File: src/rtl/pawn_move_gen_pkg.sv
// rtl/pawn_move_gen_pkg.sv - shared types and constants for the pawn move generator
//
// Purpose : piece and move-kind enums, square bit layout, side constants,
//           FSM state type and a lowest-set-bit helper for the candidate mask.
// Ports   : none (package).

package pawn_move_gen_pkg;

   typedef enum logic [2:0] {
      PAWN   = 3'd0,
      KNIGHT = 3'd1,
      BISHOP = 3'd2,
      ROOK   = 3'd3,
      QUEEN  = 3'd4,
      KING   = 3'd5
   } piece_t;

   // Square encoding: b0 occupied, b1 colour (1 = black), b4:2 piece type
   localparam int SQ_W       = 5;
   localparam int SQ_OCC     = 0;
   localparam int SQ_COLOR   = 1;
   localparam int SQ_TYPE_LO = 2;
   localparam int SQ_TYPE_HI = 4;

   typedef enum logic [2:0] {
      MK_FWD   = 3'd0,
      MK_DBL   = 3'd1,
      MK_CAP_L = 3'd2,
      MK_CAP_R = 3'd3,
      MK_EP_L  = 3'd4,
      MK_EP_R  = 3'd5
   } move_kind_t;

   localparam logic WHITE = 1'b0;
   localparam logic BLACK = 1'b1;

   typedef enum logic [1:0] {
      ST_IDLE = 2'd0,
      ST_SCAN = 2'd1,
      ST_EMIT = 2'd2,
      ST_DONE = 2'd3
   } state_t;

   // Kind of the lowest set bit; moves are emitted in ascending kind order.
   function automatic move_kind_t lowest_kind(input logic [5:0] m);
      move_kind_t k;
      k = MK_FWD;
      for (int i = 5; i >= 0; i--) begin
         if (m[i]) k = move_kind_t'(i[2:0]);
      end
      return k;
   endfunction

endpackage

File: src/rtl/pawn_move_gen_if.sv
// rtl/pawn_move_gen_if.sv - move stream interface of the pawn move generator
//
// Purpose : groups the valid/ready move stream and its payload fields.
// Ports   : move_valid/move_ready handshake; move_from_row/col, move_to_row/col,
//           move_kind, move_promo payload. master = generator, slave = consumer.

interface pawn_move_gen_if #(
   parameter int N_ROWS = 8,
   parameter int N_COLS = 8
);
   localparam int RW = $clog2(N_ROWS);
   localparam int CW = $clog2(N_COLS);

   logic          move_valid;
   logic          move_ready;
   logic [RW-1:0] move_from_row;
   logic [CW-1:0] move_from_col;
   logic [RW-1:0] move_to_row;
   logic [CW-1:0] move_to_col;
   logic [2:0]    move_kind;
   logic          move_promo;

   modport master (
      output move_valid, move_from_row, move_from_col,
             move_to_row, move_to_col, move_kind, move_promo,
      input  move_ready
   );

   modport slave (
      input  move_valid, move_from_row, move_from_col,
             move_to_row, move_to_col, move_kind, move_promo,
      output move_ready
   );
endinterface

File: src/rtl/pawn_move_gen_square_eval.sv
// rtl/pawn_move_gen_square_eval.sv - combinational pawn candidate evaluation for one square
//
// Purpose : given the board snapshot, a square, side to move and en passant
//           state, produce the 6-bit candidate mask (bit i = move kind i) and
//           whether the one-step destination row is the promotion rank.
// Ports   : snap (board), row, col, side, ep_valid, ep_col -> mask, promo.

module pawn_square_eval
   import pawn_move_gen_pkg::*;
#(
   parameter int N_ROWS = 8,
   parameter int N_COLS = 8,
   parameter bit DBL_EN = 1'b1,
   parameter bit EP_EN  = 1'b1,
   localparam int RW = $clog2(N_ROWS),
   localparam int CW = $clog2(N_COLS),
   localparam int BW = N_ROWS * N_COLS * SQ_W
) (
   input  logic [BW-1:0] snap,
   input  logic [RW-1:0] row,
   input  logic [CW-1:0] col,
   input  logic          side,
   input  logic          ep_valid,
   input  logic [CW-1:0] ep_col,
   output logic [5:0]    mask,
   output logic          promo
);

   localparam int IW = $clog2(BW);

   // Off-board coordinates read as an empty square, which suppresses every
   // target beyond an edge without any wrap-around.
   function automatic logic [SQ_W-1:0] sq_at(input int rr, input int cc);
      logic [IW-1:0] base;
      logic [SQ_W-1:0] s;
      s    = '0;
      base = '0;
      if (rr >= 0 && rr < N_ROWS && cc >= 0 && cc < N_COLS) begin
         base = IW'((rr * N_COLS + cc) * SQ_W);
         s    = snap[base +: SQ_W];
      end
      return s;
   endfunction

   always_comb begin
      int r, c, d, fr, ec;
      logic [SQ_W-1:0] me, ahead, ahead2, tl, tr, epsq;
      logic own, on_fr, fwd_clear, ep_ok;

      r  = int'(row);
      c  = int'(col);
      ec = int'(ep_col);
      d  = side ? 1 : -1;
      fr = r + d;

      me     = sq_at(r, c);
      ahead  = sq_at(fr, c);
      ahead2 = sq_at(fr + d, c);
      tl     = sq_at(fr, c - 1);
      tr     = sq_at(fr, c + 1);
      epsq   = sq_at(r, ec);

      on_fr     = (fr >= 0) && (fr < N_ROWS);
      own       = me[SQ_OCC] && (me[SQ_COLOR] == side) &&
                  (me[SQ_TYPE_HI:SQ_TYPE_LO] == PAWN);
      fwd_clear = on_fr && !ahead[SQ_OCC];

      ep_ok = EP_EN && own && ep_valid &&
              (r == (side ? N_ROWS - 4 : 3)) &&
              epsq[SQ_OCC] && (epsq[SQ_COLOR] != side) &&
              (epsq[SQ_TYPE_HI:SQ_TYPE_LO] == PAWN);

      mask           = '0;
      mask[MK_FWD]   = own && fwd_clear;
      mask[MK_DBL]   = DBL_EN && own && (r == (side ? 1 : N_ROWS - 2)) &&
                       fwd_clear && !ahead2[SQ_OCC];
      mask[MK_CAP_L] = own && tl[SQ_OCC] && (tl[SQ_COLOR] != side);
      mask[MK_CAP_R] = own && tr[SQ_OCC] && (tr[SQ_COLOR] != side);
      mask[MK_EP_L]  = ep_ok && (c - 1 == ec) && !tl[SQ_OCC];
      mask[MK_EP_R]  = ep_ok && (c + 1 == ec) && !tr[SQ_OCC];

      promo = on_fr && (fr == (side ? N_ROWS - 1 : 0));
   end

endmodule

File: src/rtl/pawn_move_gen.sv
// rtl/pawn_move_gen.sv - sequential pawn move generator for one side
//
// Purpose : on start, snapshot the board and scan squares row-major, streaming
//           every pseudo-legal pawn move over a valid/ready stream, then pulse done.
// Ports   : clk, reset (async, active-high); start, side, board, ep_valid,
//           ep_col (sampled with start); busy, done, move_count status;
//           mv (master) carries the move stream.

module pawn_move_gen
   import pawn_move_gen_pkg::*;
#(
   parameter int N_ROWS = 8,
   parameter int N_COLS = 8,
   parameter bit DBL_EN = 1'b1,
   parameter bit EP_EN  = 1'b1,
   localparam int RW = $clog2(N_ROWS),
   localparam int CW = $clog2(N_COLS),
   localparam int BW = N_ROWS * N_COLS * SQ_W
) (
   input  logic          clk,
   input  logic          reset,
   input  logic          start,
   input  logic          side,
   input  logic [BW-1:0] board,
   input  logic          ep_valid,
   input  logic [CW-1:0] ep_col,
   output logic          busy,
   output logic          done,
   output logic [7:0]    move_count,
   pawn_move_gen_if.master mv
);

   state_t        state_q, state_d;
   logic [BW-1:0] snap_q;
   logic          side_q, epv_q;
   logic [CW-1:0] epc_q;
   logic [RW-1:0] row_q;
   logic [CW-1:0] col_q;
   logic [5:0]    mask_q;
   logic [7:0]    count_q;

   logic [5:0]    eval_mask;
   logic          eval_promo;

   pawn_square_eval #(
      .N_ROWS(N_ROWS), .N_COLS(N_COLS), .DBL_EN(DBL_EN), .EP_EN(EP_EN)
   ) u_eval (
      .snap    (snap_q),
      .row     (row_q),
      .col     (col_q),
      .side    (side_q),
      .ep_valid(epv_q),
      .ep_col  (epc_q),
      .mask    (eval_mask),
      .promo   (eval_promo)
   );

   logic          last_sq, hs;
   logic [5:0]    rem_mask, src_mask;
   logic          accept, advance, load;
   move_kind_t    nxt_kind;
   logic [RW-1:0] nxt_to_row, step;
   logic [CW-1:0] nxt_to_col;
   logic          nxt_promo;

   assign last_sq  = (row_q == RW'(N_ROWS - 1)) && (col_q == CW'(N_COLS - 1));
   assign hs       = mv.move_valid && mv.move_ready;
   // Mask with its lowest set bit (the move being presented) removed
   assign rem_mask = mask_q & (mask_q - 6'd1);

   always_comb begin
      state_d = state_q;
      accept  = 1'b0;
      advance = 1'b0;
      load    = 1'b0;
      case (state_q)
         ST_IDLE: begin
            if (start) begin
               accept  = 1'b1;
               state_d = ST_SCAN;
            end
         end
         ST_SCAN: begin
            if (eval_mask != 6'd0) begin
               load    = 1'b1;
               state_d = ST_EMIT;
            end else if (last_sq) begin
               state_d = ST_DONE;
            end else begin
               advance = 1'b1;
            end
         end
         ST_EMIT: begin
            if (hs) begin
               if (rem_mask != 6'd0) begin
                  load = 1'b1;
               end else if (last_sq) begin
                  state_d = ST_DONE;
               end else begin
                  advance = 1'b1;
                  state_d = ST_SCAN;
               end
            end
         end
         default: state_d = ST_IDLE;
      endcase
   end

   // Next move fields: from a freshly scanned square or from what remains
   // of the latched mask after the current handshake.
   always_comb begin
      src_mask   = (state_q == ST_SCAN) ? eval_mask : rem_mask;
      nxt_kind   = lowest_kind(src_mask);
      step       = (nxt_kind == MK_DBL) ? RW'(2) : RW'(1);
      nxt_to_row = side_q ? (row_q + step) : (row_q - step);
      case (nxt_kind)
         MK_CAP_L, MK_EP_L: nxt_to_col = col_q - CW'(1);
         MK_CAP_R, MK_EP_R: nxt_to_col = col_q + CW'(1);
         default:           nxt_to_col = col_q;
      endcase
      nxt_promo  = eval_promo &&
                   (nxt_kind == MK_FWD || nxt_kind == MK_CAP_L || nxt_kind == MK_CAP_R);
   end

   always_ff @(posedge clk or posedge reset) begin
      if (reset) state_q <= ST_IDLE;
      else       state_q <= state_d;
   end

   always_ff @(posedge clk or posedge reset) begin
      if (reset) begin
         snap_q           <= '0;
         side_q           <= 1'b0;
         epv_q            <= 1'b0;
         epc_q            <= '0;
         row_q            <= '0;
         col_q            <= '0;
         mask_q           <= '0;
         count_q          <= '0;
         mv.move_valid    <= 1'b0;
         mv.move_from_row <= '0;
         mv.move_from_col <= '0;
         mv.move_to_row   <= '0;
         mv.move_to_col   <= '0;
         mv.move_kind     <= '0;
         mv.move_promo    <= 1'b0;
      end else begin
         if (accept) begin
            snap_q  <= board;
            side_q  <= side;
            epv_q   <= ep_valid;
            epc_q   <= ep_col;
            row_q   <= '0;
            col_q   <= '0;
            count_q <= '0;
         end
         if (advance) begin
            if (col_q == CW'(N_COLS - 1)) begin
               col_q <= '0;
               row_q <= row_q + RW'(1);
            end else begin
               col_q <= col_q + CW'(1);
            end
         end
         if (state_q == ST_SCAN && eval_mask != 6'd0) mask_q <= eval_mask;
         else if (state_q == ST_EMIT && hs)           mask_q <= rem_mask;
         if (load) begin
            mv.move_valid    <= 1'b1;
            mv.move_from_row <= row_q;
            mv.move_from_col <= col_q;
            mv.move_to_row   <= nxt_to_row;
            mv.move_to_col   <= nxt_to_col;
            mv.move_kind     <= nxt_kind;
            mv.move_promo    <= nxt_promo;
         end else if (hs) begin
            mv.move_valid <= 1'b0;
         end
         if (hs && count_q != 8'hFF) count_q <= count_q + 8'd1;
      end
   end

   assign busy       = (state_q == ST_SCAN) || (state_q == ST_EMIT);
   assign done       = (state_q == ST_DONE);
   assign move_count = count_q;

endmodule

File: src/flat_wrapper.sv
// flat-port wrapper written by rule: the top's interface ports become plain ports
module pawn_move_gen_flat import pawn_move_gen_pkg::*;
#(
   parameter int N_ROWS = 8,
   parameter int N_COLS = 8,
   parameter bit DBL_EN = 1'b1,
   parameter bit EP_EN  = 1'b1,
   localparam int RW = $clog2(N_ROWS),
   localparam int CW = $clog2(N_COLS),
   localparam int BW = N_ROWS * N_COLS * SQ_W
)
  (clk, reset, start, side, board, ep_valid, ep_col, busy, done, move_count, mv_move_valid, mv_move_from_row, mv_move_from_col, mv_move_to_row, mv_move_to_col, mv_move_kind, mv_move_promo, mv_move_ready);
  pawn_move_gen_if #(.N_ROWS(N_ROWS), .N_COLS(N_COLS)) mv_i ();
  input  logic clk;
  input  logic reset;
  input  logic start;
  input  logic side;
  input  logic [BW-1:0] board;
  input  logic ep_valid;
  input  logic [CW-1:0] ep_col;
  output logic busy;
  output logic done;
  output logic [7:0] move_count;
  output wire logic [$bits(mv_i.move_valid)-1:0] mv_move_valid;
  output wire logic [$bits(mv_i.move_from_row)-1:0] mv_move_from_row;
  output wire logic [$bits(mv_i.move_from_col)-1:0] mv_move_from_col;
  output wire logic [$bits(mv_i.move_to_row)-1:0] mv_move_to_row;
  output wire logic [$bits(mv_i.move_to_col)-1:0] mv_move_to_col;
  output wire logic [$bits(mv_i.move_kind)-1:0] mv_move_kind;
  output wire logic [$bits(mv_i.move_promo)-1:0] mv_move_promo;
  input wire logic [$bits(mv_i.move_ready)-1:0] mv_move_ready;
  assign mv_move_valid = mv_i.move_valid;
  assign mv_move_from_row = mv_i.move_from_row;
  assign mv_move_from_col = mv_i.move_from_col;
  assign mv_move_to_row = mv_i.move_to_row;
  assign mv_move_to_col = mv_i.move_to_col;
  assign mv_move_kind = mv_i.move_kind;
  assign mv_move_promo = mv_i.move_promo;
  assign mv_i.move_ready = mv_move_ready;
  pawn_move_gen #(.N_ROWS(N_ROWS), .N_COLS(N_COLS), .DBL_EN(DBL_EN), .EP_EN(EP_EN)) u_core (.clk(clk), .reset(reset), .start(start), .side(side), .board(board), .ep_valid(ep_valid), .ep_col(ep_col), .busy(busy), .done(done), .move_count(move_count), .mv(mv_i));
endmodule
File: config.mk
export PLATFORM = asap7
export DESIGN_NAME = pawn_move_gen_flat
export DESIGN_NICKNAME = d
export VERILOG_FILES = /design/src/rtl/pawn_move_gen_pkg.sv /design/src/rtl/pawn_move_gen_if.sv /design/src/rtl/pawn_move_gen_square_eval.sv /design/src/rtl/pawn_move_gen.sv /design/src/flat_wrapper.sv
export SDC_FILE = /design/constraint.sdc
export NUM_CORES = 2
export LEC_CHECK = 0
export BUFFER_PORTS_ARGS = -buffer_cell BUFx3_ASAP7_75t_R
export CAP_MARGIN = 0
export CORE_ASPECT_RATIO = 1.25
export CORE_UTILIZATION = 55
export CORNER = BC
export DETAILED_ROUTE_END_ITERATION = 7
export GPL_TIMING_DRIVEN = 0
export PLACE_DENSITY = 0.78
export SYNTH_ARGS = -nofsm -noshare
export SYNTH_HDL_FRONTEND = slang
export SYNTH_SLANG_ARGS = --single-unit
File: constraint.sdc
# times in ps, capacitances in fF
create_clock -name clk -period 790 [get_ports clk]
set_input_delay 158 -clock clk [delete_from_list [all_inputs] [get_ports clk]]
set_output_delay 158 -clock clk [all_outputs]
set_load 0.5 [all_outputs]
==> results_dict.tcl <==
set metrics [dict create \
    status "finished, violations left" \
    violations "setup timing" \
    drive_above_1_share 0.433 \
    timing.final.crit_share 1.05 \
    insertion_delay_ps 81 \
    worst_slew_pin_slew_ps 277 \
    drv_slew 0 \
    num-fill-cells 8713 \
    grt_setup_unrepaired "no" \
    postRouteAntennaNets 0 \
    regMostFlops "u_core.snap_q" \
    grt_use_total 0.418 \
    hold_viol_final 0 \
    async_reset_ff_frac 1.00 \
    antennaDiodeCount 0 \
    crit_slowest_cell "FAx1" \
    grt_pass1_wl_um 75300 \
    pre_cts_ws_ps -35.3 \
    final_area_um2 894 \
    area.growth.synth_to_final_pct 8.66 \
    numCtsBuffers 20 \
    floorplan.initialDensity 0.555 \
    post_synth.cell_area_avg_um2 0.111 \
    cp.required_ps 848 \
    vias 114079 \
    grt_max_degree 94 \
    cts_tree "done" \
    largest_reg_flops 320 \
    hold_path_class "reg2reg" \
    max_freq_mhz 1200 \
    synth.cell_area_um2 822 \
    crit_type "reg2reg" \
    report.final.setup_viol 29 \
    end_kind "flip-flop" \
    io_buffers 355 \
    postCtsHoldBufs 0 \
    fin_nets 8498 \
    cp-start-kind "flip-flop" \
    drc 0 \
    synth-seq-area-share 0.168 \
    synth-main-ff-cell "DFFASRHQNx1" \
    grt_pass1_vias 87940 \
    setup_ws_ps -41.5 \
    wl_um 62200 \
    timing.slew.headroom 0.133 \
    clock_skew_ps 13.5 \
    synthCells 7412 \
    io_pins 356 \
    dpl_cell_area_um2 882 \
    h-tree-depth 1 \
    crit_path_max_fanout 10 \
    wl_per_cell_um 7.26 \
    via_per_inst 13.3 \
    fp-row-count 159 \
    path_cells "BUFx6f, BUFx3, BUFx3, BUFx2, BUFx2, BUFx2, XNOR2x2, INVx1, XNOR2x2, FAx1, INVx1, AND3x1, OA211x2, OR5x1, OA211x2, AO21x1, OA211x2, AO21x1, AO32x1, NOR2x1, OA21x2, BUFx4f, AO21x1, OA22x2" \
    grt-ovfl-total 0 \
    post-dp-hpwl_um 46800 \
    whs_ps 38.7 \
    clk_pin_slew_ps 15 \
    yosysWarnings 1 \
    core_um2 1480 \
    first_pass_iters 8 \
    final_core_util 0.603 \
    synth_seq_cells 364 \
    dieArea_um2 1650 \
    clock_sinks 364 \
    drt_iter0_markers 8129 \
    gp_congestion 1.00 \
    critPathMaxStageDelay_ps 85 \
    fin_crit_ps 831 \
    arrival_ps 890 \
    maxCapViolations 0 \
    clockBufferDepth 3 \
    fp.dieW_um 36.6 \
    die_y_um 45.2 \
    cts_root_buffer "BUFx16f" \
    synth.distinct_cells 47 \
]
[worst paths after layout]
| kind | to | startpoint | slack (ps) | depth (start not counted) |
|---|---|---|---|---|
| worst max-delay path | u_core.mv.move_to_col[1]$_DFFE_PP0P_ | u_core.col_q[2]$_DFFE_PP0P_ | -41 | 24 |
| worst min-delay path | u_core.mv.move_valid$_DFFE_PP0P_ | u_core.mv.move_valid$_DFFE_PP0P_ | 39 | 1 |
| worst max register to register | u_core.mv.move_to_col[1]$_DFFE_PP0P_ | u_core.col_q[2]$_DFFE_PP0P_ | -41 | 24 |
| worst min register to register | u_core.mv.move_valid$_DFFE_PP0P_ | u_core.mv.move_valid$_DFFE_PP0P_ | 39 | 1 |
| max in group asynchronous | u_core.snap_q[154]$_DFFE_PP0P_ | reset | 460 | 4 |
| min in group asynchronous | u_core.snap_q[181]$_DFFE_PP0P_ | reset | 86 | 2 |
[synth_stat cells, types with 10 or more instances]
master	n	area [µm²]
AND4x1	42	4.29
NOR2x1	239	20.9
AO32x1	60	7.00
OAI22x1	35	5.10
XNOR2x2	43	6.90
DFFASRHQNx1	364	138
INVx1	376	16.4
OAI21x1	104	12.1
OA31x2	12	2.62
OR4x1	122	12.5
AO211x2	23	5.37
AOI211x1	88	15.4
OA211x2	892	104
AO21x1	866	75.8
NAND2x1	733	64.1
BUFx2	799	58.2
AOI22x1	40	5.83
AND2x2	319	27.9
AND3x1	152	13.3
OA22x2	33	4.81
AO221x1	201	29.3
AOI21x1	57	6.65
AOI221x1	10	2.04
NAND3x1	14	2.25
FAx1	13	2.65
XOR2x2	15	2.41
OR3x1	610	53.4
OR5x1	17	1.98
OA33x2	38	5.54
BUFx3	89	7.79
AO22x1	103	13.5
OA21x2	708	72.3
OR2x2	122	10.7
AO33x2	11	1.60
NOR3x1	13	2.08
[per-stage QoR]
step	instances	TNS, ps
finish	8566	-906
global route	8566	0
CTS	8567	0
detailed placement	8532	-616
global placement	8528	-489
floorplan	7775	0
[routing by layer]
metal	share of wire	routed length [µm]	track usage	up-vias
M6	0.067	4160	0.145	1798
M4	0.21	13100	0.367	10443
M3	0.32	19800	0.611	19845
M7	0.045	2790	0.125	-
M1	-	-	-	28505
M5	0.19	11600	0.437	3945
M2	0.17	10700	0.562	49543
[cells in the final DEF (no fill, tap or decap), types with 104 or more instances in the layout]
cell / synthesis / layout
AO21x1: 866 / 866
TIEHIx1: 1 / 364
INVx1: 376 / 374
NOR2x1: 239 / 239
NAND2x1: 733 / 733
AND2x2: 319 / 319
OR3x1: 610 / 610
OA21x2: 708 / 708
AO221x1: 201 / 201
DFFASRHQNx1: 364 / 364
OR4x1: 122 / 122
OR2x2: 122 / 122
AND3x1: 152 / 152
OA211x2: 892 / 892
OAI21x1: 104 / 104
BUFx3: 89 / 447
BUFx2: 799 / 797
[layout make-up]
cell class,instances,area (µm²),share of cell area
Buffer,901,67.9,0.0760
Tie cell,364,15.9,0.0178
Timing Repair Buffer,361,32.6,0.0365
Tap cell,398,11.6,0.0130
Inverter,378,16.7,0.0186
Clock buffer,28,9.87,0.0110
Sequential cell,364,138,0.154
Clock inverter,6,1.28,0.00144
Multi-Input combinational cell,5766,600,0.671
[critical path, delay by kind of cell (launching register included)]
| kind | cells | cell delay (ps) |
|---|---|---|
| adders and majority gates | 1 | 85 |
| xor gates and xnor gates | 2 | 64 |
| and+or+nand+nor | 3 | 104 |
| buffers and inverters | 9 | 263 |
| AOI/OAI and AO/OA | 9 | 222 |
| DFF | 1 | 43 |
[timing repair]
action	in CTS	in global routing
pin swaps	1	1
endpoints found under the hold margin	0	0
resized for setup	1	4
cloned	0	0
endpoints found under the setup margin	28	27
setup buffers	2	0
[logic make-up after synthesis]
group,count (synthesis),synth area share
xor+xnor,59,0.0115
flops,364,0.168
compound gates,3299,0.453
other cells,1,0.0000532
fa+ha+maj,17,0.00386
buf+inv,1281,0.103
simple gates,2391,0.261
Power is left out: the tool's default activity adds up to more than one toggle a clock period on the data nets, which glitch-free logic cannot reach.
